==> config.mk <==
export PLATFORM = asap7
export DESIGN_NAME = parse_stream
export DESIGN_NICKNAME = d
export VERILOG_FILES = /design/src/rtl/kyber_pkg.sv /design/src/rtl/parse_cand_unit.sv /design/src/rtl/parse_stream.sv
export SDC_FILE = /design/constraint.sdc
export NUM_CORES = 1
export LEC_CHECK = 0
export BUFFER_PORTS_ARGS = -buffer_cell BUFx2_ASAP7_75t_R
export CORE_ASPECT_RATIO = 1.5
export CORE_MARGIN = 1
export CORE_UTILIZATION = 45
export CORNER = TC
export CTS_CLUSTER_SIZE = 12
export DETAILED_ROUTE_END_ITERATION = 8
export PLACE_DENSITY = 0.67
export SLEW_MARGIN = 20
export SYNTH_ARGS = -nofsm -noshare
export SYNTH_HDL_FRONTEND = slang
export SYNTH_HIERARCHICAL = 1
export SYNTH_MINIMUM_KEEP_SIZE = 0
export SYNTH_SLANG_ARGS = --single-unit
export TNS_END_PERCENT = 1
==> constraint.sdc <==
# times in ps, capacitances in fF
create_clock -name clk -period 380 [get_ports clk]
set_clock_uncertainty 10 [all_clocks]
set_input_delay 95 -clock clk [delete_from_list [all_inputs] [get_ports clk]]
set_output_delay 95 -clock clk [all_outputs]
set_load 1 [all_outputs]
==> src/rtl/kyber_pkg.sv <==
// -----------------------------------------------------------------------------
// kyber_pkg
//   Shared constants and types for the Kyber rejection-sampling (Parse) stream.
//   KYBER_Q        modulus; a 12-bit candidate is kept iff it is below this value
//   KYBER_N        coefficients per polynomial
//   KYBER_K_MAX    maximum polynomials generated per start (one A-matrix row)
//   KYBER_COEFF_W  candidate/coefficient width
//   coeff_t        one 12-bit candidate or coefficient
//   parse_state_t  sampler FSM states
// -----------------------------------------------------------------------------
package kyber_pkg;

  localparam int KYBER_Q       = 3329;
  localparam int KYBER_N       = 256;
  localparam int KYBER_K_MAX   = 4;
  localparam int KYBER_COEFF_W = 12;

  typedef logic [KYBER_COEFF_W-1:0] coeff_t;

  // COLLECT gathers one 3-byte group; EMIT0/EMIT1 offer its two candidates.
  typedef enum logic [1:0] {
    ST_IDLE    = 2'd0,
    ST_COLLECT = 2'd1,
    ST_EMIT0   = 2'd2,
    ST_EMIT1   = 2'd3
  } parse_state_t;

endpackage

==> src/rtl/parse_cand_unit.sv <==
// -----------------------------------------------------------------------------
// parse_cand_unit
//   Purely combinational split of one 3-byte XOF group into two 12-bit
//   candidates and their accept flags.
//   Ports:
//     b0_i, b1_i, b2_i  in   8   bytes of the group, in arrival order
//     d1_o              out  12  b0 + 256*(b1 & 0xF)
//     d2_o              out  12  (b1 >> 4) + 16*b2
//     acc1_o, acc2_o    out  1   candidate is below the modulus Q
// -----------------------------------------------------------------------------
module parse_cand_unit
  import kyber_pkg::*;
#(
  parameter int Q = KYBER_Q
) (
  input  logic [7:0] b0_i,
  input  logic [7:0] b1_i,
  input  logic [7:0] b2_i,
  output coeff_t     d1_o,
  output coeff_t     d2_o,
  output logic       acc1_o,
  output logic       acc2_o
);

  localparam coeff_t Q_C = coeff_t'(Q);

  // Both candidates are plain bit concatenations, so they can never overflow.
  assign d1_o   = {b1_i[3:0], b0_i};
  assign d2_o   = {b2_i, b1_i[7:4]};
  assign acc1_o = (d1_o < Q_C);
  assign acc2_o = (d2_o < Q_C);

endmodule

==> src/rtl/parse_stream.sv <==
// -----------------------------------------------------------------------------
// parse_stream
//   Streaming Kyber Parse sampler. Pulls XOF bytes on a valid/ready input,
//   forms two 12-bit candidates per 3-byte group, drops candidates >= Q and
//   streams accepted coefficients out. One start produces num_poly polynomials
//   of N coefficients back-to-back.
//
//   Handshake rule (both streams): a transfer happens on a rising clk edge
//   where valid and ready are both high; once out_valid is raised, out_coeff,
//   out_idx, out_poly and out_last hold steady until that transfer occurs.
//   in_ready is only ever high in COLLECT, so no byte is fetched ahead of use.
//
//   Ports:
//     clk, rst    in        clock, synchronous active-high reset
//     start       in   1    begin a job (sampled only while idle)
//     num_poly    in   KP_W polys for this job, latched at start (0 -> 1)
//     in_valid    in   1    XOF byte valid
//     in_ready    out  1    sampler will take a byte
//     in_data     in   8    XOF byte
//     out_valid   out  1    coefficient valid
//     out_ready   in   1    sink takes the coefficient
//     out_coeff   out  COEFF_W accepted coefficient (< Q)
//     out_idx     out  IDX_W   coefficient index within its polynomial
//     out_poly    out  KP_W    polynomial index within the job
//     out_last    out  1    final coefficient of the final polynomial
//     busy        out  1    job in progress
//     done        out  1    one-cycle pulse after the final coefficient
//     rej_cnt     out  16   rejected candidates since start
//
//   Build option: define PARSE_STATS_EN to include the saturating reject
//   counter; without it rej_cnt is tied to zero and nothing else changes.
// -----------------------------------------------------------------------------
module parse_stream
  import kyber_pkg::*;
#(
  parameter int Q       = KYBER_Q,
  parameter int N       = KYBER_N,
  parameter int K_MAX   = KYBER_K_MAX,
  parameter int COEFF_W = KYBER_COEFF_W,
  parameter int IDX_W   = $clog2(N),
  parameter int KP_W    = $clog2(K_MAX + 1)
) (
  input  logic               clk,
  input  logic               rst,
  input  logic               start,
  input  logic [KP_W-1:0]    num_poly,
  input  logic               in_valid,
  output logic               in_ready,
  input  logic [7:0]         in_data,
  output logic               out_valid,
  input  logic               out_ready,
  output logic [COEFF_W-1:0] out_coeff,
  output logic [IDX_W-1:0]   out_idx,
  output logic [KP_W-1:0]    out_poly,
  output logic               out_last,
  output logic               busy,
  output logic               done,
  output logic [15:0]        rej_cnt
);

  parse_state_t      state_q, state_d;
  logic [1:0]        byte_sel_q, byte_sel_d;
  logic [7:0]        b0_q, b0_d, b1_q, b1_d, b2_q, b2_d;
  logic [IDX_W-1:0]  idx_q, idx_d;
  logic [KP_W-1:0]   poly_q, poly_d;
  logic [KP_W-1:0]   np_q, np_d;
  logic              done_q, done_d;
  logic              rej_inc, rej_clr;

  coeff_t            d1, d2, cur_coeff;
  logic              acc1, acc2;
  logic              emit_acc, last_idx, last_poly;
  parse_state_t      after_emit;

  parse_cand_unit #(.Q(Q)) u_cand (
    .b0_i   (b0_q),
    .b1_i   (b1_q),
    .b2_i   (b2_q),
    .d1_o   (d1),
    .d2_o   (d2),
    .acc1_o (acc1),
    .acc2_o (acc2)
  );

  // Outputs come straight from the held group registers and counters, so
  // they are stable for as long as the FSM waits in an EMIT state.
  assign emit_acc  = ((state_q == ST_EMIT0) && acc1) || ((state_q == ST_EMIT1) && acc2);
  assign cur_coeff = (state_q == ST_EMIT1) ? d2 : d1;
  assign last_idx  = (idx_q == IDX_W'(N - 1));
  assign last_poly = (poly_q == (np_q - KP_W'(1)));
  assign after_emit = (state_q == ST_EMIT0) ? ST_EMIT1 : ST_COLLECT;

  assign in_ready  = (state_q == ST_COLLECT);
  assign out_valid = emit_acc;
  assign out_coeff = emit_acc ? COEFF_W'(cur_coeff) : '0;
  assign out_idx   = idx_q;
  assign out_poly  = poly_q;
  assign out_last  = emit_acc && last_idx && last_poly;
  assign busy      = (state_q != ST_IDLE);
  assign done      = done_q;

  always_comb begin
    state_d    = state_q;
    byte_sel_d = byte_sel_q;
    b0_d       = b0_q;
    b1_d       = b1_q;
    b2_d       = b2_q;
    idx_d      = idx_q;
    poly_d     = poly_q;
    np_d       = np_q;
    done_d     = 1'b0;
    rej_inc    = 1'b0;
    rej_clr    = 1'b0;

    case (state_q)
      ST_IDLE: begin
        if (start) begin
          state_d    = ST_COLLECT;
          byte_sel_d = 2'd0;
          idx_d      = '0;
          poly_d     = '0;
          rej_clr    = 1'b1;
          if (num_poly == '0)                    np_d = KP_W'(1);
          else if (num_poly > KP_W'(K_MAX))      np_d = KP_W'(K_MAX);
          else                                   np_d = num_poly;
        end
      end

      ST_COLLECT: begin
        if (in_valid) begin
          case (byte_sel_q)
            2'd0:    begin b0_d = in_data; byte_sel_d = 2'd1; end
            2'd1:    begin b1_d = in_data; byte_sel_d = 2'd2; end
            default: begin
              b2_d       = in_data;
              byte_sel_d = 2'd0;
              state_d    = ST_EMIT0;
            end
          endcase
        end
      end

      ST_EMIT0, ST_EMIT1: begin
        if (!emit_acc) begin
          // Rejected candidate costs exactly one cycle.
          rej_inc = 1'b1;
          state_d = after_emit;
        end else if (out_ready) begin
          if (last_idx) begin
            idx_d = '0;
            if (last_poly) begin
              state_d = ST_IDLE;
              done_d  = 1'b1;
            end else begin
              // A new polynomial always starts on a fresh group; any
              // pending d2 of the current group is dropped uncounted.
              poly_d  = poly_q + KP_W'(1);
              state_d = ST_COLLECT;
            end
          end else begin
            idx_d   = idx_q + IDX_W'(1);
            state_d = after_emit;
          end
        end
      end

      default: state_d = ST_IDLE;
    endcase
  end

  always_ff @(posedge clk) begin
    if (rst) begin
      state_q    <= ST_IDLE;
      byte_sel_q <= 2'd0;
      b0_q       <= '0;
      b1_q       <= '0;
      b2_q       <= '0;
      idx_q      <= '0;
      poly_q     <= '0;
      np_q       <= '0;
      done_q     <= 1'b0;
    end else begin
      state_q    <= state_d;
      byte_sel_q <= byte_sel_d;
      b0_q       <= b0_d;
      b1_q       <= b1_d;
      b2_q       <= b2_d;
      idx_q      <= idx_d;
      poly_q     <= poly_d;
      np_q       <= np_d;
      done_q     <= done_d;
    end
  end

`ifdef PARSE_STATS_EN
  logic [15:0] rej_q, rej_d;

  always_comb begin
    rej_d = rej_q;
    if (rej_clr)                         rej_d = '0;
    else if (rej_inc && (rej_q != 16'hFFFF)) rej_d = rej_q + 16'd1;
  end

  always_ff @(posedge clk) begin
    if (rst) rej_q <= '0;
    else     rej_q <= rej_d;
  end

  assign rej_cnt = rej_q;
`else
  logic unused_stats;
  assign unused_stats = rej_inc ^ rej_clr;
  assign rej_cnt      = '0;
`endif

endmodule

Word-level counts from Yosys, hierarchy flattened
Cells that the tools add are included.
Storage, ports and cells
  register bits: 43
  input port bits: 16
  word-level logic and storage cells: 85
Operators by class
  $add $sub $neg: 3
  magnitude comparators: 3
  eq/ne operators: 14
  mux-type cells: 29
  bitwise gates (word level): 5
  reduce and logical (&&, ||, !) cells: 22
Operators by type and width (count)
  8-bit 2-to-1 mux: 4
  12-bit < comparator (second input constant): 2
  12-bit 2-to-1 mux: 2
  3-bit 2-to-1 mux: 7
  2-bit 2-to-1 mux: 9
  8-bit case mux with 2 select lines: 1
  2-bit != test (second input constant): 7
  3-bit AND reduction: 4
  8-bit by 1-bit adder with 8-bit output (second input constant): 1
  8-bit == test (second input constant): 1
  2-bit case mux with 2 select lines: 2
  4-bit AND reduction: 2
  2-bit case mux with 3 select lines: 1
  3-bit case mux with 2 select lines: 1
  6-bit AND reduction: 1
  2-bit nonzero test: 3
  1-bit inverter: 5
  5-bit OR reduction: 1
  2-bit by 1-bit == test with 1-bit output (second input constant): 2
  2-bit == test (second input constant): 2
  1-bit logical AND: 4
  2-bit zero test: 2
  2-bit OR reduction: 2
  3-bit by 1-bit adder with 3-bit output (second input constant): 1
  other kinds (8): 9

Longest topological paths before layout
Gate-level depths: netlist of the first run.
  word-level depth: 7
  gate-level depth with buffers: 10
  mapped depth without buffers: 10

Cells and area by module
Netlist of the first run, hierarchy kept.
By module, submodules not included
  parse_stream: instances 1, cells each 295, area an instance 34.875 µm², sequential area each 12.539 µm²
  parse_cand_unit: instances 1, cells each 34, area an instance 2.770 µm², sequential area each 0.000 µm²

Worst setup path after synthesis of the first run
Ideal clock, no wire load.
  kind: reg2out
  start point: register b0_q[6]
  end point: output port out_coeff[10]
  arrival: 251.8 ps
  data required time: 275.0 ps
  slack: 23.2 ps
  cell stages (with the launch flop): 10
  buffers on the path: 1
  path through: DFFHQNx1 > INVx1 > OR4x1 > OA21x2 > OAI21x1 > AND2x2 > AO21x1 > AND2x2 > BUFx2 > AND2x2
Between the ends
  longest elaborated chain between the ends: 4
Ends and longest elaborated chain
  start, declared: line parse_stream.sv:63  | logic [7:0] b0_q, b0_d, b1_q, b1_d, b2_q, b2_d;
  start signal, assigned: line parse_stream.sv:175  | b0_q <= '0;
  start signal, assigned: line parse_stream.sv:185  | b0_q <= b0_d;
  12-bit < comparator: line parse_cand_unit.sv:30  | assign acc1_o = (d1_o < Q_C);
  net acc1: line parse_stream.sv:71  | logic acc1, acc2;
  1-bit logical AND: line parse_stream.sv:87  | assign emit_acc = ((state_q == ST_EMIT0) && acc1) || ((state_q == ST_EMIT1) && acc2);
  1-bit logical OR: line parse_stream.sv:87
  net out_valid: line parse_stream.sv:50  | output logic out_valid,
  12-bit 2-to-1 mux: line parse_stream.sv:95  | assign out_coeff = emit_acc ? COEFF_W'(cur_coeff) : '0;
  end, declared: line parse_stream.sv:52  | output logic [COEFF_W-1:0] out_coeff,
The timed path passes the listed nets, and every way through them passes these cells.

Worst setup path after layout of the first run
  start point: register b0_q[0]
  end point: output port out_coeff[7]
Between the ends
  longest elaborated chain between the ends: 4
Ends and longest elaborated chain (line)
  12-bit < comparator: parse_cand_unit.sv:30
  net acc1: parse_stream.sv:71
  1-bit logical AND: parse_stream.sv:87
  1-bit logical OR: parse_stream.sv:87
  12-bit 2-to-1 mux: parse_stream.sv:95
The timed path passes the listed nets, and every way through them passes these cells.

==> results.json, run 1 <==
{
  "crit_chain": "INVx1, OR4x1, OA21x2, OAI21x1, AND2x2, AO21x1, AND2x4, BUFx6f, AND2x2, BUFx3",
  "dpl.hpwl_microns": 558,
  "routed_via_density": 6.10,
  "syn_inst": 329,
  "ys_ff_latch": 43,
  "io_pins": 60,
  "worst-r2r-setup-slack_ps": 22,
  "routed.top_layer": "M5",
  "status": "finished with violations",
  "synthArstFlopShare_pct": 0,
  "synth_cell_types": 33,
  "synthTopCellsByCount": "BUFx2 (51), INVx1 (45), DFFHQNx1 (43)",
  "worstPathArrival_ps": 322,
  "grt_remaining_overflow": 0,
  "postRouteAntennaNets": 0,
  "layout_min_cycle_time_ps": 427,
  "synth_top_area_cell": "DFFHQNx1",
  "fp-row-count": 41,
  "routed_wl_microns": 725,
  "min-delay-start": "out_ready",
  "cts.sinks": 43,
  "slew_violations": 0,
  "ys_seq_area_share_pct": 33.3,
  "violations": "setup timing",
  "diodes": 0,
  "worstSkewPairLatency_ps": 58,
  "critPathMaxFanout": 7,
  "grt_pass1_wl_microns": 1160,
  "seqCellArea_sq_um": 12.5,
  "die_x_microns": 9.47,
  "setup_slack_ps": -46.8,
  "finalNetCount": 366,
  "cpMostUsedCell": "AND2x2",
  "n_fill_cell": 459,
  "wl_per_cell_microns": 1.68,
  "wl_m2_microns": 260,
  "slowest_stage": "DFFHQNx1",
  "synth.most_common_cell": "BUFx2",
  "internal_power_mw": 0.196,
  "rr_worst_depth": 10,
  "clkPwrFrac_pct": 31.5,
  "min-delay-path-class": "in2reg",
  "whs_ps": 50.2,
  "synth_top_area_share_pct": 33.3,
  "core-area_sq_um": 81.9,
  "grt_max_degree": 25,
  "worstHoldEndpoint": "done",
  "gp_congestion": 0.546,
  "tightest_slew_ps": 153,
  "ys.flop_type": "DFFHQNx1",
  "slew_headroom_pct": 52.1,
  "finalSetupViolCount": 14,
  "netlist_area_sq_um": 37.6,
  "io_buffers": 43,
  "detailroute.via_count": 2637,
  "fin_crit_sh_pct": 112,
  "power_density_nw_per_um2": 6220,
  "hold_violations": 0,
  "cts_max_path_buffers": 2,
  "r2r_end": "out_idx[7]",
  "start_kind": "flop",
  "die_y_microns": 13.2,
  "die-area_sq_um": 125,
  "synthTopCellsByArea": "DFFHQNx1 (33%), BUFx2 (9.9%), AO21x1 (8.4%)",
  "leakagePower_nw": 42.3,
  "htreeDepth": 2,
  "seqPwrFrac_pct": 54.0,
  "holdPathStages": 2,
  "p_switching_mw": 0.0649,
  "critPathKind": "reg2out",
  "first_global_vias": 2504,
  "multiInputGateArea_sq_um": 19.0,
  "path_clk_slew_ps": 24,
  "swShare_pct": 24.9,
  "drc": 0,
  "synth.avg_cell_area_sq_um": 0.114,
  "cts_tree": "done",
  "worstPathRequired_ps": 275,
  "drt_iter0_markers": 19,
  "drive_gt1_share_pct": 42.3,
  "pwr-share-comb_pct": 14.5,
  "areaGrowthSynthToFinish_pct": 11.5,
  "grt_usage_pct": 7.19,
  "fmax_mhz": 2340,
  "ir_worst_vdd_mv": 2.06,
  "rsz0062_at_grt": "yes",
  "tns_ps": -617,
  "cpPeakStageDelay_ps": 53,
  "wl_m4_microns": 57,
  "yosysWarningCount": 33,
  "first_pass_iters": 3,
  "max-cap-violations": 0,
  "cts_made_buffers": 5,
  "start_util_pct": 46.0,
  "clockRootBuffer": "BUFx4",
  "route.m3.wl_microns": 378,
  "rr_startpoint": "b0_q[6]",
  "worst_setup_path_end_kind": "primary output"
}
## worst max-delay path: cells and delay by family, from the launching register on
| family | cells | cell delay (ps) |
|---|---|---|
| simple gates | 4 | 106 |
| compound gates | 3 | 55 |
| flops | 1 | 53 |
| buf+inv | 3 | 49 |
## layout make-up
cell class	instances	share of cell area, %
tap	82	5.70
multi-input combinational	185	45.3
timing repair buffer	54	10.7
inverter	45	4.79
sequential	43	29.9
clock buffer	7	1.98
tie	16	1.67
## registers in the layout, indices dropped and copies added (netlist names)
name	count
b0_q	8
b1_q	8
b2_q	8
byte_sel_q	2
done	1
np_q	3
out_idx	8
out_poly	3
state_q	2
## power groups by stage
stage	clock network (mW)	registers, mW	logic, mW
after global routing	0.0864	0.141	0.0398
after floorplan	0	0.146	0.0351
final	0.0822	0.141	0.0378
after detailed placement	0	0.147	0.0372
after global placement	0	0.147	0.0371
after CTS	0.0828	0.141	0.0377
## worst max path at each step
stage,to,cells past startpoint,from,slack (ps)
6_report,out_coeff[7],10,b0_q[0],-47
5_1_grt,out_coeff[7],10,b0_q[1],-61
4_1_cts,out_coeff[7],10,b0_q[1],-48
3_5_place_dp,out_coeff[7],10,b0_q[1],11
3_3_place_gp,out_coeff[7],10,b0_q[1],14
2_1_floorplan,out_coeff[10],9,b0_q[6],23
## layout by cell type, fill, tap and decap left out, types with 3 or more instances in the layout
cell	n
NAND2x1	16
AND3x1	9
AND2x2	32
INVx2	3
AND3x2	3
BUFx6f	3
OA211x2	26
NOR2x1	9
AO21x1	36
BUFx3	22
OR4x1	8
AND4x1	3
INVx1	42
OR3x1	4
OR5x1	4
TIELOx1	16
OA21x2	9
BUFx4	5
OAI21x1	4
AND2x4	3
AOI21x1	3
DFFHQNx1	43
BUFx2	29
## metrics by stage
step	utilization (%)	cells	power, mW	instance area (sq um)	setup slack (ps)
floorplan	-	344	0.181	38.3	23.2
global placement	49.4	423	0.184	40.5	13.8
detailed placement	49.4	423	0.184	40.5	11.0
CTS	51.2	432	0.262	42.0	-47.7
global route	51.3	432	0.267	42.0	-60.9
finish	51.3	432	0.261	42.0	-46.8
## routing by layer
layer | global-route usage (%) | up-vias
M1 | - | 1073
M2 | 13.8 | 1388
M3 | 15.7 | 141
M4 | 2.56 | 35
M5 | 2.84 | 0
M6 | 0 | 0
M7 | 0 | -
## cell families (layout without fill, tap and decap cells)
logic type      after synthesis  count (layout)  share of synthesized area [%]
buf+inv                     100             106                           16.3
simple gates                 98              98                           25.3
compound gates               82              82                           22.7
flops                        43              43                           33.3
xor+xnor                      5               5                           2.21
other cells                   1              16                          0.116
## what timing repair did
| action | in CTS | in global routing |
|---|---|---|
| resized for setup | 21 | 1 |
| setup buffers | 1 | 0 |
| pin swaps | 3 | 0 |
| setup endpoints to repair | 14 | 14 |
| hold buffers | 0 | 0 |
| gates cloned | 1 | 0 |
No activity file was read; power rests on OpenSTA's default activity.
==> run 2: changes to the inputs <==
Settings changed: CELL_PAD_IN_SITES_DETAIL_PLACEMENT set to 0, CELL_PAD_IN_SITES_GLOBAL_PLACEMENT set to 2, CORE_UTILIZATION 45 to 34, PLACE_DENSITY 0.67 to 0.79, RECOVER_POWER set to 50.
==> run 2 against run 1 <==
Effect of this change:
- the flow still finishes with violations (setup timing)
- sequential power barely moved
- largest power group unchanged
- utilization down 12 points
- global-route usage decreased by 0.91 points
- register-to-register slack got worse by 3 ps
- wire length rose by 9.4%
- flip-flop and latch count stayed put
- critical path depth stayed put
==> results.json, run 2 (same netlist as run 1, synthesis figures left out) <==
{
  "finalNetCount": 370,
  "wl_per_cell_microns": 1.77,
  "finalCoreUtilization_pct": 39.4,
  "worstSkewPairLatency_ps": 57,
  "hold_violations": 0,
  "mostFrequentLayoutCells": "INVx1 (43), DFFHQNx1 (43), AO21x1 (36)",
  "whs_ps": 50.1,
  "io_pins": 60,
  "max-cap-violations": 0,
  "cts_tree": "done",
  "tns_ps": -652,
  "wl_m4_microns": 55,
  "routed_via_density": 5.91,
  "io_buffers": 43,
  "detailroute.via_count": 2648,
  "pwr-share-comb_pct": 14.7,
  "grt_remaining_overflow": 0,
  "start_kind": "flop",
  "wl_m2_microns": 279,
  "layout_min_cycle_time_ps": 429,
  "htreeDepth": 2,
  "power_density_nw_per_um2": 6160,
  "first_pass_iters": 4,
  "diodes": 0,
  "postRouteAntennaNets": 0,
  "grt_max_degree": 25,
  "start_util_pct": 34.8,
  "cpPeakStageDelay_ps": 57,
  "cts.sinks": 43,
  "die_x_microns": 10.6,
  "path_clk_slew_ps": 24,
  "tightest_slew_ps": 90.6,
  "gp_congestion": 0.543,
  "place_ws_ps": 10.1,
  "worstPathRequired_ps": 275,
  "clkPwrFrac_pct": 31.6,
  "p_switching_mw": 0.0660,
  "leakagePower_nw": 42.8,
  "route.m3.wl_microns": 426,
  "status": "finished with violations",
  "first_global_vias": 2631,
  "slowest_stage": "DFFHQNx1",
  "design_area_sq_um": 42.6,
  "drive_gt1_share_pct": 42.7,
  "worstPathArrival_ps": 324,
  "finalSetupViolCount": 14,
  "slew_headroom_pct": 71.7,
  "cts_made_buffers": 5,
  "critPathMaxFanout": 7,
  "cpMostUsedCell": "AND2x2",
  "ir_worst_vdd_mv": 2.12,
  "min-delay-path-class": "in2reg",
  "die_y_microns": 14.9,
  "clockRootBuffer": "BUFx4",
  "critPathKind": "reg2out",
  "grt_pass1_wl_microns": 1260,
  "areaGrowthSynthToFinish_pct": 13.2,
  "internal_power_mw": 0.197,
  "grt_usage_pct": 6.28,
  "seqPwrFrac_pct": 53.7,
  "drt_iter0_markers": 46,
  "core-area_sq_um": 108,
  "drc": 0,
  "cts_max_path_buffers": 2,
  "fmax_mhz": 2330,
  "swShare_pct": 25.1,
  "slew_violations": 0,
  "routed_wl_microns": 793,
  "crit_chain": "INVx2, OR4x1, OA21x2, OAI21x1, AND2x2, AO21x1, AND2x4, BUFx6f, AND2x2, BUFx3",
  "fp-row-count": 47,
  "placed_area_sq_um": 41.0,
  "rsz0062_at_grt": "yes",
  "worst_setup_path_end_kind": "primary output",
  "die-area_sq_um": 158,
  "setup_slack_ps": -48.8,
  "violations": "setup timing",
  "routed.top_layer": "M5",
  "fin_crit_sh_pct": 113,
  "dpl.hpwl_microns": 613
}
run 2: metal layers:
layer / vias up / GRT usage [%]
M2: 1410 / 11.6
M5: 0 / 2.34
M1: 1082 / -
M6: 0 / 0
M4: 30 / 2.18
M3: 126 / 14.1
M7: - / 0
run 2: metrics by stage:
step | instances | power [mW]
3_5_place_dp | 437 | 0.184
2_1_floorplan | 344 | 0.181
4_1_cts | 447 | 0.264
3_3_place_gp | 437 | 0.184
6_report | 448 | 0.263
5_1_grt | 448 | 0.270
run 2: worst paths after layout:
path / startpoint / to / slack [ps] / depth (start not counted)
max: b0_q[7] / out_coeff[6] / -49 / 10
min: out_ready / done / 50 / 2
min reg2reg: out_idx[5] / out_idx[5] / 62 / 2
max reg2reg: b0_q[7] / out_idx[7] / 19 / 10
run 2: power groups by stage:
stage / sequential, mW / combinational, mW / clock, mW
finish: 0.141 / 0.0386 / 0.0829
global route: 0.141 / 0.0407 / 0.0878
CTS: 0.141 / 0.0384 / 0.0847
detailed placement: 0.147 / 0.0375 / 0
global placement: 0.147 / 0.0376 / 0
floorplan: 0.146 / 0.0351 / 0
run 2: timing repair:
item	4_1_cts	5_1_grt
pin swaps	2	2
resized for setup	21	1
setup buffers	2	1
endpoints found under the setup margin	14	14
gates cloned	1	0
hold buffers	0	0
run 2: cell type report:
| type | instances | area (sq um) |
|---|---|---|
| clock buffers | 7 | 0.831 |
| fillers | 604 | 65.7 |
| inverters | 45 | 2.00 |
| multi-input cells | 185 | 19.0 |
| flip-flops and latches | 43 | 12.5 |
| well taps | 94 | 2.74 |
| tie cells | 16 | 0.700 |
| repair buffers | 58 | 4.78 |
run 2: worst max-delay path, delay by kind of cell (launching register included):
| kind | cells | cell delay, ps |
|---|---|---|
| simple gates | 4 | 107 |
| flops | 1 | 57 |
| compound gates | 3 | 55 |
| buf+inv | 3 | 47 |
==> run 3: changes to the inputs <==
Settings changed: CELL_PAD_IN_SITES_DETAIL_PLACEMENT 0 to 1, CELL_PAD_IN_SITES_GLOBAL_PLACEMENT 2 to 1, CORE_UTILIZATION 34 to 42.
==> run 3 against run 2 <==
Effect of this change:
- the flow still finishes with violations (setup timing)
- first-iteration DRC count rose by 4.3%
- maximum frequency increased by 0.28%
- hold slack improved by 2.7 ps
- wire length increased by 3.0%
- final area rose by 0.24%
- clock power shrank 5.5%
- critical path depth unchanged
- sequential share of layout area down 0.070 points
- critical endpoint is now out_coeff[1]
==> results.json, run 3 (same netlist as run 1, synthesis figures left out) <==
{
  "internal_power_mw": 0.195,
  "worstPathRequired_ps": 275,
  "drc": 0,
  "dpl.hpwl_microns": 638,
  "grt_remaining_overflow": 0,
  "leakagePower_nw": 43.6,
  "finalCoreUtilization_pct": 49.1,
  "worst_setup_path_end_kind": "primary output",
  "worstPathArrival_ps": 323,
  "max-cap-violations": 0,
  "layout_min_cycle_time_ps": 428,
  "die_y_microns": 13.6,
  "routed_via_density": 6.05,
  "slew_violations": 0,
  "tightest_slew_ps": 150,
  "first_pass_iters": 3,
  "ctsHoldBuffers": 0,
  "wl_m2_microns": 292,
  "grt_max_degree": 18,
  "first_global_vias": 2771,
  "routed_wl_microns": 817,
  "status": "finished with violations",
  "fmax_mhz": 2340,
  "fp-row-count": 42,
  "fin_crit_sh_pct": 113,
  "mostFrequentLayoutCells": "INVx1 (44), DFFHQNx1 (43), AO21x1 (36)",
  "areaGrowthSynthToFinish_pct": 13.5,
  "grt_usage_pct": 7.88,
  "cts_made_buffers": 5,
  "hold_violations": 0,
  "use_m3_pct": 17.9,
  "p_switching_mw": 0.0658,
  "start_util_pct": 43.3,
  "clockRootBuffer": "BUFx4",
  "cts_tree": "done",
  "htreeDepth": 2,
  "die_x_microns": 9.73,
  "diodes": 0,
  "whs_ps": 52.8,
  "layout_commonest_cell": "INVx1",
  "grtUsagem4_pct": 2.18,
  "min-delay-path-class": "in2reg",
  "clkPwrFrac_pct": 30.1,
  "die-area_sq_um": 132,
  "core-area_sq_um": 87.0,
  "rsz0062_at_grt": "yes",
  "ir_worst_vdd_mv": 1.93,
  "seqCellArea_sq_um": 12.5,
  "seqPwrFrac_pct": 54.2,
  "postRouteAntennaNets": 0,
  "slew_headroom_pct": 53.2,
  "power_density_nw_per_um2": 6090,
  "gp_congestion": 0.559,
  "io_pins": 60,
  "cts.sinks": 43,
  "m2_usage_pct": 15.0,
  "setup_slack_ps": -47.6,
  "grt_pass1_wl_microns": 1330,
  "multiInputGateArea_sq_um": 18.9,
  "start_kind": "flop",
  "n_fill_cell": 654,
  "route.m3.wl_microns": 432,
  "critPathMaxFanout": 6,
  "top_usage_layer": "M3",
  "cts_max_path_buffers": 2,
  "drt_iter0_markers": 48,
  "finalSetupViolCount": 14,
  "wl_m4_microns": 55,
  "wl_per_cell_microns": 1.84,
  "swShare_pct": 25.3,
  "io_buffers": 43,
  "finalNetCount": 376,
  "violations": "setup timing",
  "path_clk_slew_ps": 25,
  "detailroute.via_count": 2691,
  "drive_gt1_share_pct": 43.2,
  "worstSkewPairLatency_ps": 57,
  "pwr-share-comb_pct": 15.7,
  "critPathKind": "reg2out"
}
[run 3: cell types whose count changed in the layout (fill, tap and decap cells not counted), sizes merged]
cell and delta:
BUF +7
[run 3: path summary, 6_finish.rpt]
check,cells after the start,startpoint,endpoint,slack [ps]
setup / recovery,10,b0_q[3],out_coeff[1],-48
hold / removal,2,out_ready,done,53
setup reg to reg,10,b0_q[3],out_idx[7],13
hold reg to reg,2,out_idx[4],out_idx[5],62
[run 3: worst max-delay path, cell delays in order, from the launching register on]
cell and delay [ps]:
DFFHQNx1 53, INVx1 12, OR4x1 41, OA21x2 26, OAI21x1 12, AND2x2 23, AO21x1 18, AND2x4 24
BUFx6f 20, AND2x2 20, BUFx3 17
[run 3: power groups by stage]
stage	Clock, mW	Sequential [mW]	Combinational [mW]
2_1_floorplan	0	0.146	0.0351
3_3_place_gp	0	0.147	0.0400
3_5_place_dp	0	0.147	0.0402
4_1_cts	0.0805	0.141	0.0405
5_1_grt	0.0837	0.141	0.0431
6_report	0.0783	0.141	0.0409
[run 3: metrics by stage]
step	TNS (ps)	std cells	setup slack (ps)	power, mW	cell area, sq um
floorplan	0	344	23.2	0.181	38.3
global placement	0	432	2.83	0.187	41.2
detailed placement	0	432	0.823	0.187	41.2
CTS	-661	442	-49.6	0.262	42.6
global route	-769	445	-57.4	0.268	42.7
finish	-635	445	-47.6	0.260	42.7
[run 3: layout make-up]
cell class,instances,share of cell area (%)
multi-input cells,185,44.2
clock buffers,8,1.91
repair buffers,64,12.5
tie cells,16,1.64
well taps,84,5.73
flip-flops and latches,43,29.4
inverters,45,4.64
[run 3: layer usage]
layer | vias up | share of wire [%]
M3 | 133 | 53
M7 | - | 0
M6 | 0 | 0
M1 | 1095 | -
M5 | 0 | 4.4
M4 | 33 | 6.7
M2 | 1430 | 36
[run 3: what timing repair did]
action / 4_1_cts / 5_1_grt
pin swaps: 2 / 0
setup endpoints to repair: 14 / 14
resized for setup: 21 / 0
setup buffers: 1 / 3
cloned: 1 / 0
